`src/rtl/common_pseudo_lru_way_allocator_pkg.sv`:
```
// Shared definitions for the pseudo-LRU way allocator: FSM state codes and
// the default way count. No ports.
package common_lru_defs;

  localparam int unsigned DEF_WAY_COUNT_LOG2 = 3;
  localparam int unsigned P_COUNT            = 1 << DEF_WAY_COUNT_LOG2;

  // Allocator FSM encoding; code 3 is unused and recovers to IDLE.
  localparam logic [1:0] S_IDLE  = 2'd0;
  localparam logic [1:0] S_PICK  = 2'd1;
  localparam logic [1:0] S_GRANT = 2'd2;

endpackage

```
`src/rtl/common_pseudo_lru_way_allocator_if.sv`:
```
// Allocation handshake plus hit/invalidate/flush side-band for the way allocator.
//   master: miss/refill + lookup logic (drives requests, commits, touch, inv, flush)
//   slave : the allocator (drives ready, grant way/victim, occupancy)
interface common_pseudo_lru_way_allocator_if #(
  parameter int unsigned N = 8
);

  logic         alloc_req_valid;
  logic         alloc_req_ready;
  logic         alloc_grant_valid;
  logic         alloc_grant_ready;
  logic [N-1:0] alloc_grant_way;
  logic         alloc_grant_victim;
  logic         touch_en;
  logic [N-1:0] touch_way;
  logic         inv_en;
  logic [N-1:0] inv_way;
  logic         flush;
  logic [N-1:0] occupied;

  modport master (
    output alloc_req_valid, alloc_grant_ready, touch_en, touch_way,
           inv_en, inv_way, flush,
    input  alloc_req_ready, alloc_grant_valid, alloc_grant_way,
           alloc_grant_victim, occupied
  );

  modport slave (
    input  alloc_req_valid, alloc_grant_ready, touch_en, touch_way,
           inv_en, inv_way, flush,
    output alloc_req_ready, alloc_grant_valid, alloc_grant_way,
           alloc_grant_victim, occupied
  );

endinterface

```
`src/rtl/common_pseudo_lru_way_allocator_tree.sv`:
```
// Tree pseudo-LRU state: N-1 node bits in heap order (node 0 = root).
//   clk, resetn            : clock, async active-low reset
//   flush                  : clear all node bits
//   touch_en/touch_way     : hit touch (one-hot)
//   commit_en/commit_way   : grant commit touch, applied after the hit touch
//   victim_way_c           : one-hot victim from the post-update tree (combinational)
module common_pseudo_lru_tree_state
  import common_lru_defs::*;
#(
  parameter  int unsigned WAY_COUNT_LOG2 = DEF_WAY_COUNT_LOG2,
  localparam int unsigned N              = 1 << WAY_COUNT_LOG2,
  localparam int unsigned TW             = N - 1
) (
  input  logic         clk,
  input  logic         resetn,
  input  logic         flush,
  input  logic         touch_en,
  input  logic [N-1:0] touch_way,
  input  logic         commit_en,
  input  logic [N-1:0] commit_way,
  output logic [N-1:0] victim_way_c
);

  logic [TW-1:0] tree_q;
  logic [TW-1:0] tree_d;

  function automatic logic [WAY_COUNT_LOG2-1:0] way_index(input logic [N-1:0] w);
    logic [WAY_COUNT_LOG2-1:0] idx;
    idx = '0;
    for (int i = 0; i < int'(N); i++) begin
      if (w[i]) idx = idx | WAY_COUNT_LOG2'(i);
    end
    return idx;
  endfunction

  // Point every node on w's path away from w; the index MSB selects the half.
  function automatic logic [TW-1:0] tree_touch(input logic [TW-1:0] t_in,
                                               input logic [N-1:0]  w);
    logic [TW-1:0]             t;
    logic [WAY_COUNT_LOG2-1:0] path;
    int                        node;
    t    = t_in;
    path = way_index(w);
    node = 0;
    for (int lvl = 0; lvl < int'(WAY_COUNT_LOG2); lvl++) begin
      for (int n = 0; n < int'(TW); n++) begin
        if (n == node) t[n] = ~path[WAY_COUNT_LOG2-1];
      end
      node = 2 * node + (path[WAY_COUNT_LOG2-1] ? 2 : 1);
      path = path << 1;
    end
    return t;
  endfunction

  // Next tree: flush, then hit touch, then commit touch (commit wins shared nodes).
  always_comb begin
    tree_d = tree_q;
    if (flush) begin
      tree_d = '0;
    end else if (touch_en) begin
      tree_d = tree_touch(tree_d, touch_way);
    end
    if (commit_en) tree_d = tree_touch(tree_d, commit_way);
  end

  // Victim walk from the root over the post-update tree.
  always_comb begin
    int                        node;
    logic [WAY_COUNT_LOG2-1:0] idx;
    logic                      b;
    node = 0;
    idx  = '0;
    b    = 1'b0;
    for (int lvl = 0; lvl < int'(WAY_COUNT_LOG2); lvl++) begin
      b = 1'b0;
      for (int n = 0; n < int'(TW); n++) begin
        if (n == node) b = tree_d[n];
      end
      idx  = (idx << 1) | WAY_COUNT_LOG2'(b);
      node = 2 * node + (b ? 2 : 1);
    end
    victim_way_c = N'(1) << idx;
  end

  always_ff @(posedge clk or negedge resetn) begin
    if (!resetn) tree_q <= '0;
    else         tree_q <= tree_d;
  end

endmodule

```
`src/rtl/common_pseudo_lru_way_allocator.sv`:
```
// Way allocator for a fully-associative structure: occupancy tracking,
// free-way priority pick with tree-PLRU fallback, request/grant handshake.
//   clk, resetn : clock, async active-low reset
//   bus         : allocator slave side (request, grant, touch, inv, flush, occupied)
module common_pseudo_lru_way_allocator
  import common_lru_defs::*;
#(
  parameter int unsigned WAY_COUNT_LOG2 = DEF_WAY_COUNT_LOG2
) (
  input logic                              clk,
  input logic                              resetn,
  common_pseudo_lru_way_allocator_if.slave bus
);

  localparam int unsigned N = 1 << WAY_COUNT_LOG2;

  logic [1:0]   state_q;
  logic [1:0]   state_d;
  logic         commit_c;
  logic [N-1:0] occ_q;
  logic [N-1:0] occ_d;
  logic [N-1:0] free_way_c;
  logic [N-1:0] victim_way_c;
  logic         any_free_c;
  logic [N-1:0] grant_way_q;
  logic         grant_victim_q;
  logic         req_ready_q;
  logic         grant_valid_q;

  // Next-state logic; commit happens on the grant handshake.
  always_comb begin
    state_d  = state_q;
    commit_c = 1'b0;
    case (state_q)
      S_IDLE:  if (bus.alloc_req_valid) state_d = S_PICK;
      S_PICK:  state_d = S_GRANT;
      S_GRANT: begin
        if (bus.alloc_grant_ready) begin
          commit_c = 1'b1;
          state_d  = S_IDLE;
        end
      end
      default: state_d = S_IDLE;
    endcase
  end

  // Occupancy: flush, then inv, then commit (commit beats inv on the same way).
  always_comb begin
    occ_d = occ_q;
    if (bus.flush) begin
      occ_d = '0;
    end else if (bus.inv_en) begin
      occ_d = occ_d & ~bus.inv_way;
    end
    if (commit_c) occ_d = occ_d | grant_way_q;
  end

  // Lowest-index free way after same-cycle updates.
  always_comb begin
    logic found;
    free_way_c = '0;
    found      = 1'b0;
    for (int i = 0; i < int'(N); i++) begin
      if (!occ_d[i] && !found) begin
        free_way_c[i] = 1'b1;
        found         = 1'b1;
      end
    end
    any_free_c = ~&occ_d;
  end

  common_pseudo_lru_tree_state #(
    .WAY_COUNT_LOG2 (WAY_COUNT_LOG2)
  ) u_tree (
    .clk          (clk),
    .resetn       (resetn),
    .flush        (bus.flush),
    .touch_en     (bus.touch_en),
    .touch_way    (bus.touch_way),
    .commit_en    (commit_c),
    .commit_way   (grant_way_q),
    .victim_way_c (victim_way_c)
  );

  // State, handshake flags, grant payload (captured only in PICK) and occupancy.
  always_ff @(posedge clk or negedge resetn) begin
    if (!resetn) begin
      state_q        <= S_IDLE;
      req_ready_q    <= 1'b1;
      grant_valid_q  <= 1'b0;
      grant_way_q    <= '0;
      grant_victim_q <= 1'b0;
      occ_q          <= '0;
    end else begin
      state_q       <= state_d;
      req_ready_q   <= (state_d == S_IDLE);
      grant_valid_q <= (state_d == S_GRANT);
      occ_q         <= occ_d;
      if (state_q == S_PICK) begin
        grant_way_q    <= any_free_c ? free_way_c : victim_way_c;
        grant_victim_q <= ~any_free_c;
      end
    end
  end

  assign bus.alloc_req_ready    = req_ready_q;
  assign bus.alloc_grant_valid  = grant_valid_q;
  assign bus.alloc_grant_way    = grant_way_q;
  assign bus.alloc_grant_victim = grant_victim_q;
  assign bus.occupied           = occ_q;

endmodule

```
`src/flat_wrapper.sv`:
```
// flat-port wrapper written by rule: the top's interface ports become plain ports
module common_pseudo_lru_way_allocator_flat import common_lru_defs::*;
#(
  parameter int unsigned WAY_COUNT_LOG2 = DEF_WAY_COUNT_LOG2
)
  (clk, resetn, bus_alloc_req_valid, bus_alloc_grant_ready, bus_touch_en, bus_touch_way, bus_inv_en, bus_inv_way, bus_flush, bus_alloc_req_ready, bus_alloc_grant_valid, bus_alloc_grant_way, bus_alloc_grant_victim, bus_occupied);
  common_pseudo_lru_way_allocator_if #(.N((P_COUNT))) bus_i ();
  input logic clk;
  input logic resetn;
  input wire logic [$bits(bus_i.alloc_req_valid)-1:0] bus_alloc_req_valid;
  input wire logic [$bits(bus_i.alloc_grant_ready)-1:0] bus_alloc_grant_ready;
  input wire logic [$bits(bus_i.touch_en)-1:0] bus_touch_en;
  input wire logic [$bits(bus_i.touch_way)-1:0] bus_touch_way;
  input wire logic [$bits(bus_i.inv_en)-1:0] bus_inv_en;
  input wire logic [$bits(bus_i.inv_way)-1:0] bus_inv_way;
  input wire logic [$bits(bus_i.flush)-1:0] bus_flush;
  output wire logic [$bits(bus_i.alloc_req_ready)-1:0] bus_alloc_req_ready;
  output wire logic [$bits(bus_i.alloc_grant_valid)-1:0] bus_alloc_grant_valid;
  output wire logic [$bits(bus_i.alloc_grant_way)-1:0] bus_alloc_grant_way;
  output wire logic [$bits(bus_i.alloc_grant_victim)-1:0] bus_alloc_grant_victim;
  output wire logic [$bits(bus_i.occupied)-1:0] bus_occupied;
  assign bus_i.alloc_req_valid = bus_alloc_req_valid;
  assign bus_i.alloc_grant_ready = bus_alloc_grant_ready;
  assign bus_i.touch_en = bus_touch_en;
  assign bus_i.touch_way = bus_touch_way;
  assign bus_i.inv_en = bus_inv_en;
  assign bus_i.inv_way = bus_inv_way;
  assign bus_i.flush = bus_flush;
  assign bus_alloc_req_ready = bus_i.alloc_req_ready;
  assign bus_alloc_grant_valid = bus_i.alloc_grant_valid;
  assign bus_alloc_grant_way = bus_i.alloc_grant_way;
  assign bus_alloc_grant_victim = bus_i.alloc_grant_victim;
  assign bus_occupied = bus_i.occupied;
  common_pseudo_lru_way_allocator #(.WAY_COUNT_LOG2(WAY_COUNT_LOG2)) u_core (.clk(clk), .resetn(resetn), .bus(bus_i));
endmodule
```
`config.mk`:
```
export PLATFORM = asap7
export DESIGN_NAME = common_pseudo_lru_way_allocator_flat
export DESIGN_NICKNAME = d
export VERILOG_FILES = /design/src/rtl/common_pseudo_lru_way_allocator_pkg.sv /design/src/rtl/common_pseudo_lru_way_allocator_if.sv /design/src/rtl/common_pseudo_lru_way_allocator_tree.sv /design/src/rtl/common_pseudo_lru_way_allocator.sv /design/src/flat_wrapper.sv
export SDC_FILE = /design/constraint.sdc
export NUM_CORES = 1
export LEC_CHECK = 0
export BUFFER_PORTS_ARGS = -buffer_cell BUFx2_ASAP7_75t_R
export CORE_ASPECT_RATIO = 0.8
export CORE_MARGIN = 1
export CORE_UTILIZATION = 25
export CORNER = BC
export DETAILED_ROUTE_END_ITERATION = 10
export PLACE_DENSITY = 0.41
export SLEW_MARGIN = 20
export SYNTH_ARGS = -nofsm -noshare
export SYNTH_HDL_FRONTEND = slang
export SYNTH_SLANG_ARGS = --single-unit
```
`constraint.sdc`:
```
# times in ps, capacitances in fF
create_clock -name clk -period 390 [get_ports clk]
set_clock_uncertainty 5 [all_clocks]
set_input_delay 39 -clock clk [delete_from_list [all_inputs] [get_ports clk]]
set_output_delay 39 -clock clk [all_outputs]
set_load 1 [all_outputs]
```
; Word-level counts from Yosys, hierarchy flattened
; Index checks and enable logic that the tools add are counted.
[classes]
add_sub_neg = 3
n_eq_ne = 39
shift = 1
n_mux = 95
bitwise_logic = 11
n_reduce_logical = 29
[ops]
columns = op, n
row1 = $logic_not 32->1, 6
row2 = $mux 1, 60
row3 = $mux 3, 15
row4 = $eq 3x4->1 const A, 9
row5 = $mux 8, 4
row6 = $eq 3x2->1 const A, 9
row7 = $eq 2x4->1 const A, 6
row8 = $mux 2, 12
row9 = $mux 7, 3
row10 = $logic_not 1->1, 13
row11 = $add 3x2->4, 3
row12 = $eq 1x4->1 const A, 3
row13 = $eq 2x2->1 const A, 6
row14 = $and 8x8->8, 1
row15 = $not 8->8, 1
row16 = $or 8x8->8, 1
row17 = $reduce_and 8->1, 1
row18 = $shl 1x3->8 const A, 1
row19 = $logic_and 1x1->1, 7
row20 = $eq 1x2->1 const A, 3
row21 = $not 1->1, 6
row22 = $pmux 2 s3, 1
row23 = $eq 2x2->1 const B, 2
row24 = $logic_not 2->1, 2
row25 = 3 further kinds, 3
[totals]
ff_bits = 28
out_inout_bits = 19
elab_cells = 185

; Longest topological paths before layout
; Gate-level depths: netlist (run 1).
[logic_depth]
ltp_word = 42
depth_mapped = 9
mapped_depth_nobuf = 7

; By module
; From an unflattened synthesis (run 1), not the netlist that was laid out.
[unflattened]
hier_cells = 181
area_unflattened_um2 = 24.859
[by_module_without_submodules]
columns = mod, instances, cells_per_inst, area_each_um2
row1 = common_pseudo_lru_way_allocator, 1, 108, 15.615
row2 = common_pseudo_lru_tree_state, 1, 73, 9.244

; Least setup slack after synthesis (run 1)
; Ideal clock, no wire load.
[synth_timing]
kind = register -> register
start = reg u_core.state_q[0]
end = reg u_core.grant_way_q[3] (netlist: u_core.bus.alloc_grant_way[3])
setup_ps = 15.7
t_arrival_ps = 226.0
setup_slack_ps = 143.4
path_stages_with_launch = 8
path_buffers = 1
path_cell_list = DFFASRHQNx1 > INVx4 > BUFx6f > OR4x1 > AO222x2 > OR4x1 > OR5x1 > AOI22x1
[synth_between]
elab_chain_cells = 25
word_cells_on_any_way = 53
classes_between = add/sub: 1 / eq/ne: 14 / shift: 1 / mux: 24 / bitwise: 2 / reduce/logical: 11
[synth_rtl]
columns = item, line
row1 = "start, declared", common_pseudo_lru_way_allocator.sv:17  ; logic [1:0] state_q;
row2 = "start signal, assigned", common_pseudo_lru_way_allocator.sv:95  ; state_q <= state_d;
row3 = $eq 2x2->1, common_pseudo_lru_way_allocator.sv:34  ; case (state_q)
row4 = $mux 1, common_pseudo_lru_way_allocator.sv:34
row5 = $mux 7, common_pseudo_lru_way_allocator_tree.sv:63  ; if (commit_en) tree_d = tree_touch(tree_d, commit_way);
row6 = $mux 2, common_pseudo_lru_way_allocator_tree.sv:80  ; node = 2 * node + (b ? 2 : 1);
row7 = $logic_not 32->1, common_pseudo_lru_way_allocator_tree.sv:77  ; if (n == node) b = tree_d[n];
row8 = $mux 1 (7 in series), common_pseudo_lru_way_allocator_tree.sv:77
row9 = $mux 2, common_pseudo_lru_way_allocator_tree.sv:80
row10 = $add 3x2->4, common_pseudo_lru_way_allocator_tree.sv:80
row11 = $logic_not 32->1, common_pseudo_lru_way_allocator_tree.sv:77
row12 = $mux 1 (7 in series), common_pseudo_lru_way_allocator_tree.sv:77
row13 = $or 3x1->3, common_pseudo_lru_way_allocator_tree.sv:79  ; idx = (idx << 1) | WAY_COUNT_LOG2'(b);
row14 = $shl 1x3->8, common_pseudo_lru_way_allocator_tree.sv:82  ; victim_way_c = N'(1) << idx;
row15 = $mux 8, common_pseudo_lru_way_allocator.sv:100  ; grant_way_q <= any_free_c ? free_way_c : victim_way_c;
row16 = "end signal, assigned", common_pseudo_lru_way_allocator.sv:100
row17 = "end, declared", common_pseudo_lru_way_allocator.sv:25  ; logic [N-1:0] grant_way_q;
; Parallel ways exist; a longest one is shown, timed or not.
; A chain may end at the register's enable or synchronous reset.

==> metrics.md, run 1 <==
| Metric | Value |
|---|---|
| Async SR Flop Fraction | `100%` |
| CP dominant cell by count | `OR4x1` |
| Drt via density | `6.53` |
| Worst min path class | `primary input to flop` |
| Die ar. | `157 sq um` |
| DR pass1 iterations | `2` |
| Layout area overhead | `20.5%` |
| Sequential-to-total area share from yosys stat | `37.1%` |
| #FFs+latches synth | `27` |
| Longest Clk Path Bufs | `2` |
| Starting density of the core | `25.7%` |
| RePlAce Congestion | `0.513` |
| Dpl ws | `125 ps` |
| Maxcap violations | `0` |
| Max Clk Rate | `3770 MHz` |
| Wire length per cell | `1.99 microns` |
| Max-slew headroom | `70.3%` |
| Final wirelength | `666 microns` |
| Lkg Pwr | `15.0 nW` |
| Hpwl dp | `521 microns` |
| NetSw | `0.000175 W` |
| # resized after CTS | `0` |
| Syn avg cell area | `0.134 sq um` |
| Worst-path fanout max | `16` |
| Post-route ant nets | `0` |
| Port bufs | `40` |
| I/O pins | `42` |
| Worst IR Drop VDD | `0.00244 V` |
| Cell Chain, Critical Path | `OR4x1, AO222x2, OR4x1, OR5x1, AOI22x1` |
| CP arrival | `290 ps` |
| Root buffer cell | `BUFx4` |
| Final cell utilization of the core | `31.0%` |
| DRC | `0` |
| Sequential share of power | `40.2%` |
| Setup TNS | `0 ps` |
| Core area | `107 sq um` |
| Share of cells above drive strength 1 | `27.7%` |
| Syn. warnings | `1` |
| Antenna cells | `0` |
| Post-synthesis instance total | `205` |
| Fin crit share | `67.9%` |
| Fin nets | `291` |
| WP data required | `415 ps` |
| CTS H-tree depth | `1` |
| Startpoint types | `flop` |
| Setup Fix Bufs, Post-CTS | `0` |
| Fin crit period | `265 ps` |
| Crit Path Category | `flop to flop` |
| Number of global-route vias before repair | `2050` |
| Die height | `11.4 microns` |
| Final setup viols | `0` |
| Clock Power Share | `13.3%` |
| Top FF cell, synth | `DFFASRHQNx1` |
| Die width | `13.7 microns` |
| Internal | `0.000231 W` |
| Mapped Area | `27.6 sq um` |
| Cell variety after synth | `34` |
| Drt initial violations | `4` |
| Largest net degree at the start of global routing | `28` |
| Hold_buf cts | `0` |
| Gr usage total | `5.27%` |
| Critical Path Max Stage Delay | `78 ps` |
| Power Total | `0.000406 W` |
| CTS tree | `done` |
| Pins over their slew limit | `0` |
| Skew-Pair Late Insertion Delay | `42 ps` |
| Switching share of power | `43.1%` |
| TritonCTS Sinks | `27` |
| Row Count | `34` |
| Comb pwr share | `46.4%` |
| Crit end category | `flop` |
| Via count | `2186` |
| Outcome | `complete, no violations` |
| Slew @ Worst Pin | `95.0 ps` |
| CTS clk-pin slew, worst paths | `21 ps` |
| Grt ovf | `0` |
| Num CTS Buffers | `3` |
| RSZ-0062 raised after global routing | `no` |
| Slowest CP cell | `DFFASRHQNx1` |
| First-pass GRT wire length | `1.04 mm` |
| Setup WS post-layout | `125 ps` |
| Final Hold Fails | `0` |
| P per Cell Area | `12200 nW/um^2` |
## power by group through the flow
stage	combinational [W]	clock [W]	sequential (W)
CTS	0.000191	0.0000560	0.000164
floorplan	0.000151	0	0.000155
detailed placement	0.000190	0	0.000167
global route	0.000200	0.0000590	0.000167
finish	0.000189	0.0000542	0.000164
global placement	0.000190	0	0.000167
## worst max-delay path: cells and delay by family (launching register included)
family	cells	cell delay, ps
compound gates	2	45
simple gates	3	119
flops	1	78
## registers in the layout (all words and copies together) (netlist names)
register / flops
u_core.u_tree.tree_q: 7
u_core.bus.alloc_grant_victim: 1
u_core.bus.alloc_grant_way: 8
u_core.bus.alloc_grant_valid: 1
u_core.state_q: 1
u_core.bus.occupied: 8
u_core.bus.alloc_req_ready: 1
## cell families (layout without fill, tap and decap cells)
kind of cell           count (synthesis)  count (layout)  synth area share (%)
AND/OR/NAND/NOR                       79              79                  28.1
buffers and inverters                 45              81                  8.78
AO/OA/AOI/OAI                         53              53                  25.8
flip-flops                            27              27                  37.1
other                                  1              27                 0.159
## through the flow
stage	instances	hold slack, ps	instance area, sq um
2_1_floorplan	231	8.21	28.7
3_3_place_gp	331	42.7	32.8
3_5_place_dp	331	42.5	32.8
4_1_cts	335	1.04	33.2
5_1_grt	335	0.328	33.2
6_report	335	1.77	33.2
## routing by layer
metal  wire length, microns  track usage (%)  up-vias
M7                        0                0        -
M6                        0                0        0
M5                       20             1.25        0
M4                       33             1.85       28
M3                      285             9.35       74
M2                      326             13.3     1241
M1                        -                -      843
## worst paths after layout
path,from,slack (ps),cells past startpoint,to
setup / recovery,u_core.bus.alloc_grant_valid,125,5,u_core.bus.alloc_grant_way[3]
setup reg to reg,u_core.bus.alloc_grant_valid,125,5,u_core.bus.alloc_grant_way[3]
max in group asynchronous,resetn,332,1,u_core.bus.alloc_req_ready
min in group asynchronous,resetn,5,1,u_core.u_tree.tree_q[6]
hold / removal,bus_alloc_req_valid,2,2,u_core.state_q[0]
hold reg to reg,u_core.bus.alloc_grant_way[1],42,1,u_core.bus.alloc_grant_way[1]
## Yosys cell counts (4+ instances only)
cell | number | area share (%)
AND2x2 | 5 | 1.6
AND3x1 | 4 | 1.3
AND4x1 | 11 | 4.1
AO21x1 | 8 | 2.5
AOI211x1 | 7 | 4.4
AOI21x1 | 4 | 1.7
AOI22x1 | 7 | 3.7
BUFx2 | 4 | 1.1
DFFASRHQNx1 | 27 | 37
INVx1 | 36 | 5.7
NAND2x1 | 14 | 4.4
NOR2x1 | 5 | 1.6
OA21x2 | 7 | 2.6
OR2x2 | 6 | 1.9
OR3x1 | 9 | 2.9
OR4x1 | 15 | 5.6
## cells in the final DEF, fill, tap and decap left out, types with 2 or more instances in the layout
master / n
AND2x2: 5
AND3x1: 4
AND4x1: 11
AND5x1: 3
AO21x1: 8
AO221x1: 2
AO222x2: 2
AO22x1: 2
AO31x2: 2
AOI211x1: 7
AOI21x1: 4
AOI22x1: 7
BUFx2: 41
BUFx4: 3
DFFASRHQNx1: 27
INVx1: 36
NAND2x1: 14
NOR2x1: 5
NOR3x1: 3
OA211x2: 3
OA21x2: 7
OA22x2: 3
OAI21x1: 3
OR2x2: 6
OR3x1: 9
OR4x1: 15
OR5x1: 3
TIEHIx1: 27
## area by class of cell
class                      instances  area [sq um]
clock buffer                       4         0.379
fill                             556          73.8
inverter                          37          1.66
multi-input combinational        132          14.9
sequential                        27          10.2
tap                               68          1.98
tie                               27          1.18
timing repair buffer              40          2.92
Note: power is estimated with default switching activity, not from simulation.
==> run 2: changes to the inputs <==
--- a/config.mk
+++ b/config.mk
@@ -5,6 +5,7 @@
 export SDC_FILE = /design/constraint.sdc
 export NUM_CORES = 1
 export LEC_CHECK = 0
+export ABC_AREA = 1
 export BUFFER_PORTS_ARGS = -buffer_cell BUFx2_ASAP7_75t_R
 export CORE_ASPECT_RATIO = 0.8
 export CORE_MARGIN = 1
==> constraint.sdc (replaced) <==
# times in ps, capacitances in fF
create_clock -name clk -period 245 [get_ports clk]
set_clock_uncertainty 5 [all_clocks]
set_input_delay 24.5 -clock clk [delete_from_list [all_inputs] [get_ports clk]]
set_output_delay 24.5 -clock clk [all_outputs]
set_load 1 [all_outputs]
==> run 2 against run 1 <==
  * The flow now finishes with violations (hold timing)
  * Clock power is 63% higher
  * Non-clock buffer count is 21 higher
  * Combinational power is 100% higher
  * Register-to-register slack worse by 120 ps
  * Highest routed layer unchanged
  * Critical path depth is 6 higher
  * Clock-buffer cell count stayed put
  * Largest cell class unchanged
  * Largest power group unchanged
  * Worst setup slack worse by 120 ps
==> metrics.md, run 2 <==
| Metric | Value |
|---|---|
| Fin crit share | `97.3% (+29 points)` |
| P per Cell Area | `19100 nW/um^2 (+56%)` |
| Die height | `11.6 microns (+1.6%)` |
| Starting density of the core | `25.4% (-0.33 points)` |
| Internal | `0.000382 W (+65%)` |
| Comb pwr share | `55.4% (+9.0 points)` |
| Skew-Pair Late Insertion Delay | `42 ps (about the same)` |
| Post-synth top area cell | `DFFASRHQNx1` |
| CTS clk-pin slew, worst paths | `21 ps (about the same)` |
| Top-area cell type share of the netlist area | `35.7% (-1.4 points)` |
| Grt ovf | `0 (unchanged)` |
| Switching share of power | `44.8% (+1.7 points)` |
| Commonest cells post-synth | `INVx1, NOR2x1, DFFASRHQNx1` |
| CTS tree | `done` |
| Outcome | `finished, violations left` |
| Final wirelength | `629 microns (-5.6%)` |
| Post-synthesis instance total | `221 (+7.8%)` |
| Via count | `2073 (-5.2%)` |
| Most frequent cells in the layout | `BUFx2, INVx1, NOR2x1, DFFASRHQNx1, TIEHIx1` |
| Crit Path Category | `flop to flop` |
| M2 Routed Length | `303 microns (-7.1%)` |
| Max Clk Rate | `4190 MHz (+11%)` |
| Violated checks | `hold timing` |
| Worst min path class | `primary input to async pin` |
| Crit end category | `flop` |
| Drt via density | `5.54 (-15%)` |
| Wire length per cell | `1.68 microns (-15%)` |
| Share of cells above drive strength 1 | `36.2% (+8.5 points)` |
| Count leader, synth | `INVx1` |
| CTS H-tree depth | `1 (unchanged)` |
| Max layer used | `M5` |
| WP data required | `270 ps (-144 ps)` |
| Die width | `14.0 microns (+1.7%)` |
| #FFs+latches synth | `27 (unchanged)` |
| Gr usage total | `4.95% (-0.32 points)` |
| CP arrival | `264 ps (-26 ps)` |
| Longest Clk Path Bufs | `2 (unchanged)` |
| Port bufs | `40 (unchanged)` |
| Sequential share of power | `31.9% (-8.3 points)` |
| DR pass1 iterations | `3 (+1)` |
| Layout area overhead | `26.8%` |
| Num CTS Buffers | `3 (unchanged)` |
| Async SR Flop Fraction | `100% (unchanged)` |
| DRC | `0 (unchanged)` |
| Startpoint types | `flop` |
| I/O pins | `42 (unchanged)` |
| Syn. warnings | `1 (unchanged)` |
| Syn avg cell area | `0.130 sq um (-3.6%)` |
| RSZ-0062 raised after global routing | `yes` |
| Slew @ Worst Pin | `97.2 ps (+2.17 ps)` |
| Antenna cells | `0 (unchanged)` |
| # fillers | `598 (+7.6%)` |
| Post-route ant nets | `0 (unchanged)` |
| Max-slew headroom | `69.6% (-0.68 points)` |
| Hpwl dp | `507 microns (-2.7%)` |
| Top cells by area, synth | `DFFASRHQNx1, NOR2x1, NAND2x1, AOI21x1, INVx1` |
| TritonCTS Sinks | `27 (unchanged)` |
| Core area | `113 sq um (+5.3%)` |
| Fin crit period | `238 ps (-26.5 ps)` |
| Drt initial violations | `7 (+3)` |
| RePlAce Congestion | `0.537 (+4.7%)` |
| Final cell utilization of the core | `32.2% (+1.2 points)` |
| Top FF cell, synth | `DFFASRHQNx1` |
| NetSw | `0.000311 W (+77%)` |
| Final Hold Fails | `4 (+4)` |
| Number of global-route vias before repair | `1957 (-4.5%)` |
| Row Count | `35 (+2.9%)` |
| Launch point of the worst reg-to-reg path | `u_core.bus.alloc_grant_valid` |
| Setup crit start | `u_core.bus.alloc_grant_valid` |
| Most common cell after layout, fill and taps aside | `BUFx2` |
| Lkg Pwr | `18.5 nW (+24%)` |
| Sequential-to-total area share from yosys stat | `35.7% (-1.4 points)` |
| Clock Power Share | `12.7% (-0.6 points)` |
| First-pass GRT wire length | `995 microns (-4.3%)` |
| Final setup viols | `0 (unchanged)` |
| Worst IR Drop VDD | `0.00412 V (+69%)` |
| DR WL M4 | `32 microns (-3.0%)` |
| Root buffer cell | `BUFx4` |
| Pins over their slew limit | `0 (unchanged)` |
| Mapped Area | `28.7 sq um (+4.0%)` |
| Maxcap violations | `0 (unchanged)` |
| Fin Hold WS | `-1.54 ps (-3.30 ps)` |
| Die ar. | `162 sq um (+3.3%)` |
| Largest net degree at the start of global routing | `28 (unchanged)` |
| Fin nets | `328 (+13%)` |
| Worst-path fanout max | `5 (-11)` |
| M3 wire length | `267 microns (-6.3%)` |
| Cell variety after synth | `33 (-2.9%)` |
run 2: cell families after synthesis:
logic type	share of synthesized area (%)
AOI/OAI and AO/OA	18.2
buffers and inverters	11.1
DFF	35.7
other	0.153
and+or+nand+nor	34.8
run 2: worst paths after layout:
kind | cells after the start | to | slack [ps]
min in group clk | 3 | u_core.bus.alloc_grant_valid | 1
max | 11 | u_core.bus.alloc_grant_way[5] | 7
min | 2 | u_core.bus.alloc_grant_valid | -2
max reg2reg | 11 | u_core.bus.alloc_grant_way[5] | 7
max in group asynchronous | 2 | u_core.bus.alloc_req_ready | 195
min reg2reg | 2 | u_core.bus.alloc_grant_victim | 44
run 2: timing repair:
action / CTS / global route
setup endpoints to repair: 0 / 6
hold endpoints to repair: 29 / 1
hold buffers: 5 / 1
setup buffers: 0 / 10
resized for setup: 0 / 3
run 2: critical path, cell delays in order (launching register included):
cell and delay [ps]:
DFFASRHQNx1 54, INVx5 10, NAND3x2 20, BUFx3 20, NAND2x2 6, OAI21x1 26
NOR3x2 21, NAND2x2 14, NAND2x2 10, NOR3x1 15, NAND2x1 10, AOI21x1 9
run 2: power groups by stage:
stage	logic, W	clock network [W]	registers [W]
2_1_floorplan	0.000280	0	0.000224
3_3_place_gp	0.000364	0	0.000226
3_5_place_dp	0.000363	0	0.000226
4_1_cts	0.000366	0.0000917	0.000222
5_1_grt	0.000405	0.0000952	0.000224
6_report	0.000384	0.0000881	0.000221
run 2: area by class of cell:
| class | instances | area [sq um] | area share, % |
|---|---|---|---|
| Multi-Input combinational cell | 137 | 15.4 | 42.4 |
| Timing Repair Buffer | 61 | 4.72 | 13.0 |
| Tap cell | 70 | 2.04 | 5.62 |
| Inverter | 48 | 2.38 | 6.54 |
| Tie cell | 27 | 1.18 | 3.25 |
| Clock buffer | 4 | 0.379 | 1.04 |
| Sequential cell | 27 | 10.2 | 28.2 |
run 2: per-stage QoR:
| stage | std cells | setup TNS (ps) | cell area, sq um | setup slack (ps) | total power [W] |
|---|---|---|---|---|---|
| 5_1_grt | 374 | -5.60 | 36.3 | -2.89 | 0.000725 |
| 2_1_floorplan | 247 | 0 | 29.8 | 14.8 | 0.000504 |
| 6_report | 374 | 0 | 36.3 | 6.59 | 0.000693 |
| 3_3_place_gp | 354 | 0 | 34.4 | 5.20 | 0.000590 |
| 3_5_place_dp | 354 | 0 | 34.4 | 4.08 | 0.000589 |
| 4_1_cts | 363 | 0 | 35.1 | 2.17 | 0.000679 |
run 2: metal layers:
layer / global-route usage (%) / up-vias
M1: - / 820
M2: 12.7 / 1144
M3: 8.54 / 78
M4: 1.72 / 31
M5: 1.42 / 0
M6: 0 / 0
M7: 0 / -
==> run 3: changes to the inputs <==
--- a/config.mk
+++ b/config.mk
@@ -13,7 +13,8 @@
 export CORNER = BC
 export DETAILED_ROUTE_END_ITERATION = 10
 export PLACE_DENSITY = 0.41
-export SLEW_MARGIN = 20
 export SYNTH_ARGS = -nofsm -noshare
 export SYNTH_HDL_FRONTEND = slang
+export SYNTH_HIERARCHICAL = 1
+export SYNTH_MINIMUM_KEEP_SIZE = 0
 export SYNTH_SLANG_ARGS = --single-unit
==> run 3 against run 2 <==
  * The flow now finishes without violations
  * First-iteration DRC count up 100%
  * Wire length increased by 0.95%
  * Utilization is 2.1 points higher
  * Synthesized cell count is 7.7% higher
  * Non-clock buffer count rose by 18
  * Critical path type unchanged
==> metrics.md, run 3 <==
| Metric | Value |
|---|---|
| Outcome | `complete, no violations` |
| Post-synth top area cell | `DFFASRHQNx1` |
| Final cell utilization of the core | `34.3% (+2.1 points)` |
| Drt via density | `5.36 (-3.3%)` |
| Compound-Gate Fraction of Synth Area | `19.2% (+1.0 points)` |
| RSZ-0062 raised after global routing | `yes` |
| #FFs+latches synth | `27 (unchanged)` |
| Dpl cell area | `37.7 sq um (+9.8%)` |
| DP Cell Count | `393 (+11%)` |
| M3 wire length | `276 microns (+3.4%)` |
| Most common cell after layout, fill and taps aside | `BUFx2` |
| Core area | `115 sq um (+1.8%)` |
| First-pass GRT wire length | `1.03 mm (+3.9%)` |
| Drt initial violations | `14 (+7)` |
| Syn. warnings | `34 (+33)` |
| Grt ovf | `0 (unchanged)` |
| TritonCTS Sinks | `27 (unchanged)` |
| Layout area overhead | `32.1%` |
| Max-slew headroom | `69.4% (-0.22 points)` |
| Die width | `14.2 microns (+1.8%)` |
| Post-Layout Cell Count | `414 (+11%)` |
| Largest net degree at the start of global routing | `28 (unchanged)` |
| Post-route ant nets | `0 (unchanged)` |
| Syn avg cell area | `0.125 sq um (-3.3%)` |
| Fin crit period | `240 ps (+1.22 ps)` |
| Wire length per cell | `1.53 microns (-8.8%)` |
| Fin Hold WS | `0.708 ps (+2.25 ps)` |
| CTS clk-pin slew, worst paths | `22 ps (about the same)` |
| Gr usage total | `4.98% (+0.029 points)` |
| M2 Routed Length | `298 microns (-1.7%)` |
| Async SR Flop Fraction | `100% (unchanged)` |
| Crit Path Category | `flop to flop` |
| Die height | `11.8 microns (+1.7%)` |
| Main combinational cell family by area after synthesis | `simple AND/OR/NAND/NOR gates` |
| Top FF cell, synth | `DFFASRHQNx1` |
| P per Cell Area | `14000 nW/um^2 (-27%)` |
| DR pass1 iterations | `2 (-1)` |
| Hpwl dp | `528 microns (+4.0%)` |
| DR WL M4 | `34 microns (+6.3%)` |
| CP arrival | `275 ps (+11 ps)` |
| Mapped Area | `29.9 sq um (+4.2%)` |
| DRC | `0 (unchanged)` |
| Final Hold Fails | `0 (-4)` |
| Simple logic cell fraction of the synthesized area | `36.0% (+1.1 points)` |
| Fin nets | `368 (+12%)` |
| Fin crit share | `97.8% (+0.50 points)` |
| Skew-Pair Late Insertion Delay | `42 ps (about the same)` |
| Post-synthesis instance total | `238 (+7.7%)` |
| I/O pins | `42 (unchanged)` |
| Longest Clk Path Bufs | `2 (unchanged)` |
| Final setup viols | `0 (unchanged)` |
| Via count | `2219 (+7.0%)` |
| Pins over their slew limit | `0 (unchanged)` |
| Most frequent cells in the layout | `BUFx2, INVx1, NOR2x1, OAI21x1, NAND2x1` |
| Final wirelength | `635 microns (+0.95%)` |
| Starting density of the core | `26.0% (+0.59 points)` |
| Setup TNS | `0 ps (unchanged)` |
| Port bufs | `40 (unchanged)` |
| Adder-Cell Fraction of Synth Area | `0% (unchanged)` |
| CTS tree | `done` |
| Sequential-to-total area share from yosys stat | `34.3% (-1.4 points)` |
| Root buffer cell | `BUFx4` |
| Number of global-route vias before repair | `2204 (+13%)` |
| Worst IR Drop VDD | `0.00320 V (-22%)` |
| Worst min path class | `primary input to async pin` |
| CTS H-tree depth | `1 (unchanged)` |
| Lkg Pwr | `21.7 nW (+17%)` |
| RePlAce Congestion | `0.534 (-0.39%)` |
| Slew @ Worst Pin | `97.9 ps (+0.700 ps)` |
| Maxcap violations | `0 (unchanged)` |
| # fillers | `605 (+1.2%)` |
| Share of cells above drive strength 1 | `33.4% (-2.8 points)` |
| Cell variety after synth | `25 (-24%)` |
| Row Count | `35 (unchanged)` |
| Startpoint types | `flop` |
| Antenna cells | `0 (unchanged)` |
| Synthesized-area fraction occupied by xor and xnor cells | `0% (unchanged)` |
| Max Clk Rate | `4170 MHz (-0.51%)` |
| WP data required | `280 ps (+9 ps)` |
| Count leader, synth | `INVx1` |
| Cells on worst reg2reg path | `13 (+2)` |
| Commonest cells post-synth | `INVx1, NOR2x1, NAND2x1, OAI21x1, DFFASRHQNx1` |
| Top cells by area, synth | `DFFASRHQNx1, OAI21x1, NOR2x1, NAND2x1, INVx1` |
| Crit end category | `flop` |
| Final instance area | `39.4 sq um (+8.5%)` |
| Die ar. | `167 sq um (+3.5%)` |
| Worst-path fanout max | `4 (-1)` |
| Num CTS Buffers | `3 (unchanged)` |
| Top-area cell type share of the netlist area | `34.3% (-1.4 points)` |
## run 3: cells by family after synthesis
logic type	count (synthesis)
AND/OR/NAND/NOR	98
buffers and inverters	61
AO/OA/AOI/OAI	50
flip-flops	27
other	2
## run 3: where the power goes
| part | switching [W] | internal [W] |
|---|---|---|
| clock network | 0.0000539 | 0.0000350 |
| logic | 0.000177 | 0.000118 |
| registers | 0.0000206 | 0.000148 |
## run 3: worst paths after layout
check | to | from | slack [ps]
max in group asynchronous | u_core/bus.alloc_req_ready | resetn | 196
worst min-delay path | u_core/state_q[0] | resetn | 0.7
worst max register to register | u_core/bus.alloc_grant_way[6] | u_core/bus.alloc_grant_valid | 5
min in group clk | u_core/bus.occupied[4] | bus_inv_en | 5
worst min register to register | u_core/bus.alloc_grant_victim | u_core/bus.alloc_grant_victim | 33
worst max-delay path | u_core/bus.alloc_grant_way[6] | u_core/bus.alloc_grant_valid | 5
## run 3: timing repair
item,in CTS,in global routing
setup endpoints to repair,0,4
hold endpoints to repair,37,0
hold buffers,13,0
resized for setup,0,1
setup buffers,0,4
## run 3: layout make-up
| cell class | count | area [sq um] | area share [%] |
|---|---|---|---|
| Clock buffer | 4 | 0.379 | 0.961 |
| Inverter | 59 | 2.93 | 7.43 |
| Multi-Input combinational cell | 148 | 16.5 | 41.8 |
| Sequential cell | 27 | 10.2 | 26.0 |
| Tap cell | 70 | 2.04 | 5.18 |
| Tie cell | 27 | 1.18 | 2.99 |
| Timing Repair Buffer | 79 | 6.20 | 15.7 |
## run 3: metal layers
layer / vias up / part of all wire [%] / track usage [%]
M7: - / 0 / 0
M6: 0 / 0 / 0
M5: 0 / 3.9 / 1.26
M4: 33 / 5.4 / 1.74
M3: 67 / 43 / 8.88
M2: 1215 / 47 / 12.6
M1: 904 / - / -
## run 3: worst max-delay path: stages (launching register included)
cell and delay [ps]:
DFFASRHQNx1 55, INVx5 9, NAND3x2 12, INVx3 11, OR2x2 18, AO21x1 17, NOR2x1 11, NOR2x2 17
AOI21x1 15, NAND2x1 13, NAND2x2 19, NOR3x1 13, NAND3x1 14, NAND2x1 7
## run 3: metrics by stage
step           power [W]  worst slack [ps]
6_report        0.000553              5.36
5_1_grt         0.000578             -5.95
4_1_cts         0.000558              1.33
3_5_place_dp    0.000465              4.84
3_3_place_gp    0.000465              6.62
2_1_floorplan   0.000377             -19.2
